[src/rtl/lit_assign_trail.sv]
// Assignment tracker and LIFO decision trail for the DPLL datapath.
// Records picked literals with their polarity and unwinds them on backtrack or clear.
module lit_assign_trail #(
    parameter int WIDTH = 4,
    parameter int N     = 16
) (
    input  logic             clk,
    input  logic             rst,
    input  logic [WIDTH-1:0] lit_in,
    input  logic             lit_valid,
    input  logic             lit_pol,
    input  logic             backtrack,
    input  logic             clear,
    output logic [N-1:0]     lit_assigned,
    output logic [N-1:0]     lit_value,
    output logic [WIDTH:0]   level,
    output logic [WIDTH-1:0] top_lit,
    output logic             empty,
    output logic             full,
    output logic             all_assigned,
    output logic             busy,
    output logic             err
);

    typedef enum logic {
        IDLE,
        UNWIND
    } state_t;

    localparam logic [WIDTH:0] LVL_FULL = (WIDTH+1)'(N);

    state_t           state;
    logic [WIDTH-1:0] trail [N];
    logic [WIDTH-1:0] top_ptr;
    logic [WIDTH-1:0] top_idx;
    logic             push_en;

    always_comb begin
        empty        = (level == '0);
        full         = (level == LVL_FULL);
        all_assigned = &lit_assigned;
        busy         = (state == UNWIND);
        // low WIDTH bits minus one also yields N-1 when level == N
        top_ptr      = level[WIDTH-1:0] - 1'b1;
        top_idx      = trail[top_ptr];
        top_lit      = empty ? '0 : top_idx;
        push_en      = (state == IDLE) && !clear && !backtrack && lit_valid
                       && !lit_assigned[lit_in] && !full;
    end

    // Trail RAM: contents are don't-care after reset, so no reset branch.
    always_ff @(posedge clk) begin
        if (push_en)
            trail[level[WIDTH-1:0]] <= lit_in;
    end

    always_ff @(posedge clk or negedge rst) begin
        if (!rst) begin
            state        <= IDLE;
            lit_assigned <= '0;
            lit_value    <= '0;
            level        <= '0;
            err          <= 1'b0;
        end else begin
            case (state)
                IDLE: begin
                    if (clear) begin
                        state <= UNWIND;
                    end else if (backtrack) begin
                        if (!empty) begin
                            lit_assigned[top_idx] <= 1'b0;
                            lit_value[top_idx]    <= 1'b0;
                            level                 <= level - 1'b1;
                            if (lit_valid)
                                err <= 1'b1;
                        end else begin
                            err <= 1'b1;
                        end
                    end else if (lit_valid) begin
                        if (push_en) begin
                            lit_assigned[lit_in] <= 1'b1;
                            lit_value[lit_in]    <= lit_pol;
                            level                <= level + 1'b1;
                        end else begin
                            err <= 1'b1;
                        end
                    end
                end
                UNWIND: begin
                    if (!empty) begin
                        lit_assigned[top_idx] <= 1'b0;
                        lit_value[top_idx]    <= 1'b0;
                        level                 <= level - 1'b1;
                        if (level == {{WIDTH{1'b0}}, 1'b1})
                            state <= IDLE;
                    end else begin
                        state <= IDLE;
                    end
                end
                default: state <= IDLE;
            endcase
        end
    end

endmodule

[config.mk]
export PLATFORM = asap7
export DESIGN_NAME = lit_assign_trail
export DESIGN_NICKNAME = d
export VERILOG_FILES = /design/src/rtl/lit_assign_trail.sv
export SDC_FILE = /design/constraint.sdc
export NUM_CORES = 1
export LEC_CHECK = 0
export BUFFER_PORTS_ARGS = -buffer_cell BUFx2_ASAP7_75t_R
export CAP_MARGIN = 20
export CELL_PAD_IN_SITES_DETAIL_PLACEMENT = 1
export CELL_PAD_IN_SITES_GLOBAL_PLACEMENT = 1
export CORE_MARGIN = 2.5
export CORE_UTILIZATION = 43
export CORNER = WC
export CTS_CLUSTER_SIZE = 14
export DETAILED_ROUTE_END_ITERATION = 12
export GPL_ROUTABILITY_DRIVEN = 0
export PLACE_DENSITY = 0.8
export SYNTH_ARGS = -nofsm -noshare
export SYNTH_HDL_FRONTEND = slang
export SYNTH_SLANG_ARGS = --single-unit
[constraint.sdc]
# times in ps, capacitances in fF
create_clock -name clk -period 490 [get_ports clk]
set_clock_uncertainty 5 [all_clocks]
set_input_delay 24.5 -clock clk [delete_from_list [all_inputs] [get_ports clk]]
set_output_delay 24.5 -clock clk [all_outputs]
set_load 5 [all_outputs]
==> results of run 1 <==
==> cell families after synthesis <==
family | Yosys count | synth area share, %
AO/OA/AOI/OAI | 235 | 28.6
AND/OR/NAND/NOR | 234 | 23.7
buffers and inverters | 135 | 9.68
flip-flops | 103 | 37.6
XOR/XNOR | 2 | 0.361
other | 1 | 0.0492
==> worst max-delay path, cell delays in order (launching register included) <==
cell         delay, ps
DFFASRHQNx1        122
BUFx6f              50
BUFx6f              30
NAND2x1             11
OA211x2             54
OA21x2              40
OA21x2              37
OR3x2               54
BUFx3               31
AND2x4              27
BUFx6f              29
==> final cells by class <==
cell class	instances	area (sq um)	share of cell area, %
clock buffer	13	1.39	1.24
tap	104	3.03	2.70
clock inverter	3	0.248	0.221
tie	39	1.71	1.52
multi-input combinational	473	48.7	43.4
timing repair buffer	220	20.0	17.8
sequential	103	33.4	29.8
inverter	80	3.62	3.22
==> metrics by stage <==
stage	util (%)	hold slack, ps
2_1_floorplan	-	-8.75
3_3_place_gp	51.5	66.6
3_5_place_dp	51.5	68.3
4_1_cts	55.3	5.68
5_1_grt	55.8	2.40
6_report	55.8	9.09
==> synth_stat cells (all sizes together) (3+ instances only) <==
cell	count
OA21	83
AO21	69
OR4	24
DFFHQN	64
OAI21	19
OA211	24
AND2	19
OR2	6
OR3	34
AND3	9
OAI22	3
AO32	3
INV	80
AOI211	4
AND4	6
AOI21	15
AOI22	8
NAND2	71
NOR2	63
BUF	55
DFFASRHQN	39
==> what timing repair did <==
action,CTS,global route
pin swaps,44,8
setup buffers,27,10
hold buffers,7,0
endpoints found under the setup margin,105,108
resized for setup,105,10
gates cloned,4,1
hold endpoints to repair,30,0
==> layout by cell type, fill, tap and decap left out, types with 5 or more instances in the layout <==
cell	instances
OA21x2	83
BUFx3	41
OA211x2	24
BUFx4	9
NOR2x2	6
AO21x1	55
TIEHIx1	39
OR2x2	5
AOI22x1	8
OR3x2	12
OAI21x1	19
AND2x4	8
NAND2x1	67
OR3x1	22
AOI21x1	15
DFFASRHQNx1	39
AND4x1	6
BUFx2	141
AO21x2	14
INVx2	9
AND2x2	11
OR4x1	21
BUFx6f	35
DFFHQNx1	64
INVx1	72
NOR2x1	57
==> metal layers <==
metal | up-vias | global-route usage (%) | share of wire (%)
M7 | - | 0 | 0
M6 | 0 | 0 | 0
M5 | 0 | 1.95 | 2.1
M4 | 61 | 1.68 | 9.4
M3 | 480 | 18.3 | 53
M2 | 4249 | 17.7 | 35
M1 | 2793 | - | -
==> report_power, final <==
part / total (mW) / switching [mW] / internal [mW]
registers: 0.327 / 0.0442 / 0.282
clock network: 0.107 / 0.0657 / 0.0410
logic: 0.954 / 0.490 / 0.463
==> worst max-delay path by stage <==
stage | startpoint | cells after the start | to | slack [ps]
2_1_floorplan | lit_assigned[8] | 11 | trail[0][2] | -76
3_3_place_gp | level[0] | 9 | lit_value[4] | -60
3_5_place_dp | level[0] | 9 | lit_value[4] | -67
4_1_cts | level[1] | 9 | top_lit[1] | -123
5_1_grt | level[1] | 10 | top_lit[0] | -149
6_report | level[1] | 10 | top_lit[2] | -128
==> sequential cells by signal, summed over array words and instances (netlist names) <==
| name | count |
|---|---|
| trail | 64 |
| lit_assigned | 16 |
| lit_value | 16 |
| level | 5 |
| busy | 1 |
| err | 1 |
==> reports/results.tsv, run 1 <==
metric	value	unit
outcome	finished with violations	
violations	setup timing	
path_class	flop to output port	
cts_tree	built	
dp_hpwl	1870	um
hold_class	input pin to flop	
h-tree-depth	3	
avgSynthCellArea	0.125	sq um
synth_top_area_cell	DFFHQNx1	
clockBufferDepth	2	
grt.overflow.total	0	
die_w	19.4	um
area_growth	26.2	%
power.total	1.39	mW
reg2regPathDepth	13	
routed_wirelength	2630	um
crit_path_end_kind	output port	
drcViolationCount	0	
cp_max_fo	6	
drv_slew	0	
start_util	44.2	%
wl_m2	928	um
r2r_end	lit_assigned[12]	
fin_crit	618	ps
ir_drop	4.78	mV
viasPerCell	7.33	
final_area	112	sq um
rsz0062_at_grt	true	
dp_cells	974	
grt_pass1_wl	3890	um
antenna_left	0	
grt_max_degree	31	
synth_top_area_share	21.0	%
vias	7583	
grt_usage	8.23	%
synth-seq-cells	103	
worstMarginPinSlew	204	ps
synthTopCellsByArea	DFFHQNx1, DFFASRHQNx1, OA21x2, NAND2x1, NOR2x1	
fin_cells	1035	
post-place-ws	-67.0	ps
synth_ff_type	DFFHQNx1	
cts_made_buffers	9	
yosys.cell_types.count	37	
crit_required	461	ps
rows	52	
async_reset_ff_share	37.9	%
clkTransAtPathRegs	49	ps
die_area	375	sq um
finalSetupViolCount	107	
synth.cell_area	88.9	sq um
pin_count	56	
max_freq	1620	MHz
finalSetupTns	-9088	ps
syn_inst	710	
p_leak	1420	nW
rr_startpoint	level[1]	
dr_wl_m4	246	um
clock_latency	102	ps
dr.pass1.iters	4	
p_per_area	12400	nW/um^2
yosysWarnings	1	
hold-path-endpoint	trail[11][3]	
io_buffer_count	55	
drt_iter0_drc	114	
holdPathStages	3	
num-fill-cells	1471	
clock_sinks	103	
crit_path_start_kind	flop	
placed_area	103	sq um
layout.nets	936	
ys_seq_area_share	37.6	%
dieHeight	19.4	um
fin_crit_sh	126	%
drive_gt1_share	46.2	%
m3_length	1400	um
relSlewSlack	36.3	%
maxCapViolations	0	
rrSetupSlack	-121	ps
cp.arrival	589	ps
grt_pass1_vias	7140	
layout_setup_ws	-128	ps
hp-start	lit_in[3]	
clock-root-buffer	BUFx4	
wl_per_cell	2.54	um
diodes	0	
core-area	201	sq um
hold_viol	0	
No activity file was read; power rests on OpenSTA's default activity.
==> run 2, diff against run 1 <==
ABC_AREA = 1   (was not set)
CORE_UTILIZATION = 44   (was 43)
PLACE_DENSITY = 0.81   (was 0.8)
==> run 2 against run 1 <==
- the flow still finishes with violations (setup timing)
- routed wire length is 13% higher
- combinational power is 2% lower
- hold slack better by 5.1 ps
- critical path depth is 1 higher
- critical path type unchanged
- critical endpoint is now top_lit[0]
==> reports/results.tsv, run 2 <==
metric	value	unit
h-tree-depth	3	
layout.nets	1063	
io_buffer_count	55	
cp_max_fo	6	
synthTopCellsByArea	DFFHQNx1, OAI21x1, DFFASRHQNx1, AOI21x1, NAND2x1	
finalSetupViolCount	107	
p_leak	1650	nW
hp-start	lit_in[3]	
rr_startpoint	level[0]	
grt_usage	8.55	%
num-fill-cells	1658	
grt_max_degree	28	
dr.pass1.iters	6	
synth-seq-cells	103	
clkTransAtPathRegs	50	ps
dr_wl_m4	327	um
rows	56	
rrSetupSlack	-98	ps
ir_drop	4.13	mV
synth_most_common_cell	OAI21x1	
clock_latency	103	ps
reg2regPathDepth	13	
die_area	413	sq um
clock-root-buffer	BUFx4	
dp_cells	1088	
routed_wirelength	2970	um
max_freq	1690	MHz
p_per_area	10600	nW/um^2
synth.cell_area	103	sq um
hold_class	input pin to flop	
fin_crit	590	ps
crit_path_start_kind	flop	
worstMarginPinSlew	193	ps
hold-path-endpoint	trail[15][3]	
rsz0062_at_grt	true	
drt_iter0_drc	148	
maxCapViolations	0	
core-area	231	sq um
m3_length	1510	um
clock_sinks	103	
finalSetupTns	-6702	ps
placed_area	118	sq um
clockBufferDepth	2	
viasPerCell	7.29	
die_w	20.3	um
drive_gt1_share	33.7	%
grt_pass1_vias	7888	
grt_pass1_wl	4480	um
area_growth	25.5	%
diodes	0	
r2r_end	lit_assigned[13]	
cts_made_buffers	9	
synth_top_area_share	18.0	%
cts_tree	built	
path_class	flop to output port	
cp.arrival	561	ps
final_common_cell	OAI21x1	
yosysWarnings	1	
outcome	finished with violations	
relSlewSlack	39.7	%
holdPathStages	4	
drcViolationCount	0	
yosys.cell_types.count	35	
power.total	1.38	mW
crit_path_end_kind	output port	
largest_reg_flops	64	
avgSynthCellArea	0.126	sq um
pin_count	56	
violations	setup timing	
dp_hpwl	2010	um
antenna_left	0	
crit_required	461	ps
layout_common_cells	OAI21x1, BUFx2, INVx1, AOI21x1, NAND2x1	
final_area	130	sq um
drv_slew	0	
vias	8535	
fin_cells	1170	
wl_per_cell	2.54	um
yosys-top-cells-count	OAI21x1, INVx1, NAND2x1, AOI21x1, DFFHQNx1	
ys_seq_area_share	32.3	%
start_util	44.7	%
wl_m2	1080	um
syn_inst	818	
hold_viol	0	
synth_ff_type	DFFHQNx1	
dieHeight	20.3	um
synth_top_area_cell	DFFHQNx1	
async_reset_ff_share	37.9	%
fin_crit_sh	120	%
layout_setup_ws	-100	ps
grt.overflow.total	0	
==> run 2: changes by cell type after synthesis, sizes merged, moves of 9 or more <==
cell	delta
AND2	+10
AO21	-48
AOI21	+60
AOI22	+15
BUF	-9
INV	+48
NAND2	+28
NAND3	+27
OA21	-65
OA211	-23
OAI21	+126
OR3	-21
OR4	-24
==> run 2: worst max path at each step <==
| stage | cells past startpoint | from | end | slack (ps) |
|---|---|---|---|---|
| after floorplan | 10 | level[1] | lit_assigned[5] | -34 |
| after global placement | 11 | level[0] | lit_assigned[0] | -53 |
| after detailed placement | 11 | level[0] | lit_assigned[8] | -62 |
| after CTS | 9 | level[0] | top_lit[0] | -80 |
| after global routing | 11 | level[0] | top_lit[0] | -114 |
| final | 11 | level[0] | top_lit[0] | -100 |
==> run 2: cell families after synthesis <==
logic type / Yosys count / synth area share (%)
AOI/OAI and AO/OA: 291 / 32.8
and+or+nand+nor: 247 / 24.4
buffers and inverters: 174 / 10.1
DFF: 103 / 32.3
xor gates and xnor gates: 2 / 0.310
other: 1 / 0.0423
==> run 2: repair_timing <==
action | in CTS | in global routing
setup endpoints to repair | 103 | 109
setup buffers | 32 | 19
pin swaps | 42 | 41
hold buffers | 9 | 1
hold endpoints to repair | 30 | 1
cloned | 9 | 1
gates resized for setup | 98 | 38
==> run 2: layout make-up <==
class                           count  area [sq um]  area share [%]
Timing Repair Buffer              227          21.4            16.5
Tie cell                           39          1.71            1.31
Sequential cell                   103          33.4            25.8
Multi-Input combinational cell    544          61.8            47.6
Tap cell                          112          3.27            2.52
Inverter                          128          6.09            4.70
Timing Repair inverter              1         0.117          0.0899
Clock inverter                      3         0.277           0.213
Clock buffer                       13          1.72            1.33
==> run 2: per-stage QoR <==
| stage | utilization [%] | setup slack [ps] | hold slack [ps] |
|---|---|---|---|
| global route | 56.2 | -114 | 10.9 |
| CTS | 55.1 | -80.4 | 2.48 |
| global placement | 50.9 | -52.8 | 67.8 |
| floorplan | - | -34.2 | -8.75 |
| finish | 56.2 | -100 | 14.2 |
| detailed placement | 50.9 | -61.7 | 65.4 |
==> run 2: critical path, stage by stage, from the launching register on <==
cell and delay [ps]:
DFFASRHQNx1 135, BUFx6f 48, NOR2x2 33, BUFx6f 41, NAND2x2 16, NAND2x2 24
INVx1 20, AOI21x1 23, OAI21x1 22, AOI21x1 28, BUFx3 35, BUFx6f 28
==> run 2: power by group <==
| part | switching, mW | internal, mW |
|---|---|---|
| clock | 0.0708 | 0.0554 |
| sequential | 0.0272 | 0.288 |
| combinational | 0.574 | 0.362 |
==> run 2: per-layer routing <==
layer	part of all wire, %	global-route usage [%]	vias to the layer above
M7	0	0	-
M6	0	0	0
M4	11	2.90	67
M3	51	17.8	540
M5	1.8	1.43	0
M2	36	19.2	4833
M1	-	-	3095
==> run 3, diff against run 2 <==
CELL_PAD_IN_SITES_DETAIL_PLACEMENT = not set   (was 1)
CELL_PAD_IN_SITES_GLOBAL_PLACEMENT = not set   (was 1)
CORE_UTILIZATION = 55   (was 44)
PLACE_DENSITY = 0.8   (was 0.81)
==> run 3 against run 2 <==
- the flow still finishes with violations (setup timing)
- count of clock-buffer cells in the layout shrank 1
- final cell count shrank 3.9%
- sequential share of layout area increased by 1.3 points
- largest cell class unchanged
- largest power group unchanged
==> reports/results.tsv, run 3 (same netlist as run 2, synthesis figures left out) <==
metric	value	unit
outcome	finished with violations	
violations	setup timing	
power_frac_clock	9.4	%
grt_max_degree	33	
p_leak	1490	nW
fin_crit	580	ps
dr.pass1.iters	4	
reg2regPathDepth	12	
final_area	123	sq um
antenna_left	0	
r2r_end	lit_assigned[10]	
grt.overflow.total	0	
clockBufferDepth	2	
routed_wirelength	2370	um
crit_path_end_kind	output port	
regArea	33.4	sq um
hold_viol	0	
seqPwrFrac	23.8	%
p_comb_share	66.8	%
ir_drop	4.07	mV
p_int	0.685	mW
grt_pass1_vias	6916	
rr_startpoint	level[0]	
area_growth	19.4	%
max_freq	1720	MHz
drive_gt1_share	29.6	%
whs	5.03	ps
dieHeight	18.7	um
vias	7841	
layout_common_cells	OAI21x1, BUFx2, INVx1, NAND2x1, AOI21x1	
rsz0062_at_grt	true	
h-tree-depth	3	
num-fill-cells	918	
clock_sinks	103	
maxCapViolations	0	
grt_pass1_wl	3680	um
cp-startpoint	level[0]	
drv_slew	0	
die_w	18.7	um
diodes	0	
rrSetupSlack	-81	ps
clock-root-buffer	BUFx4	
clkTransAtPathRegs	48	ps
cp_max_fo	6	
fin_cells	1124	
largest_reg_flops	64	
dp_cells	1075	
worstMarginPinSlew	228	ps
viasPerCell	6.98	
start_util	56.1	%
multi_input_area	60.3	sq um
hold_class	input pin to async pin	
clock_latency	101	ps
cts_tree	built	
p_per_area	10600	nW/um^2
drt_iter0_drc	165	
dp_hpwl	1810	um
cp.arrival	550	ps
relSlewSlack	28.6	%
wl_per_cell	2.10	um
sw_frac_of_total	47.7	%
pin_count	56	
cts_made_buffers	9	
layout_setup_ws	-89.7	ps
crit_path_start_kind	flop	
io_buffer_count	55	
path_class	flop to output port	
fin_crit_sh	118	%
drcViolationCount	0	
finalSetupViolCount	92	
crit_required	461	ps
placed_area	117	sq um
die_area	350	sq um
final_common_cell	OAI21x1	
layout.nets	1029	
switching_power	0.625	mW
rows	50	
core-area	184	sq um
grt_usage	8.23	%
[run 3: changes by cell type in the layout (fill, tap and decap cells not counted), sizes merged]
cell	previous run	this run
BUF	240	207
NAND3	28	27
[run 3: how the worst max path moves through the flow]
| stage | end | slack, ps |
|---|---|---|
| 5_1_grt | top_lit[1] | -110 |
| 2_1_floorplan | lit_assigned[5] | -34 |
| 6_report | top_lit[1] | -90 |
| 3_3_place_gp | lit_assigned[10] | -34 |
| 4_1_cts | top_lit[0] | -88 |
| 3_5_place_dp | lit_assigned[11] | -44 |
[run 3: critical path: stages, from the launching register on]
cell	delay [ps]
DFFASRHQNx1	109
BUFx6f	44
NAND2x2	27
NOR2x1	26
XOR2x2	68
BUFx6f	33
BUFx6f	22
AOI21x1	12
NAND2x1	21
AOI21x1	23
BUFx3	34
BUFx6f	28
[run 3: power groups by stage]
stage	clock, mW	combinational (mW)	sequential (mW)
2_1_floorplan	0	0.634	0.317
3_3_place_gp	0	0.814	0.319
3_5_place_dp	0	0.819	0.320
4_1_cts	0.125	0.861	0.311
5_1_grt	0.130	0.914	0.314
6_report	0.124	0.876	0.312
[run 3: area by class of cell]
cell class	count	area share, %
clock buffer	12	1.43
sequential	103	27.1
tie	39	1.38
multi-input combinational	543	48.8
clock inverter	4	0.224
timing repair buffer	195	13.9
inverter	128	4.82
tap	100	2.36
[run 3: what timing repair did]
item	CTS	global route
pin swaps	35	34
setup buffers	14	7
hold buffers	10	0
gates resized for setup	29	17
setup endpoints to repair	83	101
hold endpoints to repair	35	0
cloned	2	2
[run 3: metrics by stage]
| step | utilization, % | TNS (ps) | total power [mW] | worst slack (ps) |
|---|---|---|---|---|
| CTS | 66.4 | -3069 | 1.30 | -88.1 |
| finish | 66.9 | -3640 | 1.31 | -89.7 |
| global placement | 63.7 | -1028 | 1.13 | -33.9 |
| floorplan | - | -1221 | 0.951 | -34.2 |
| global route | 66.9 | -5026 | 1.36 | -110 |
| detailed placement | 63.7 | -1397 | 1.14 | -44.2 |
[run 3: layer usage]
layer	vias to the layer above	routed length (um)	GRT usage (%)	part of all wire, %
M1	3025	-	-	-
M2	4237	873	19.7	37
M3	523	1140	16.1	48
M4	56	308	2.72	13
M5	0	38	1.40	1.6
M6	0	0	0	0
M7	-	0	0	0
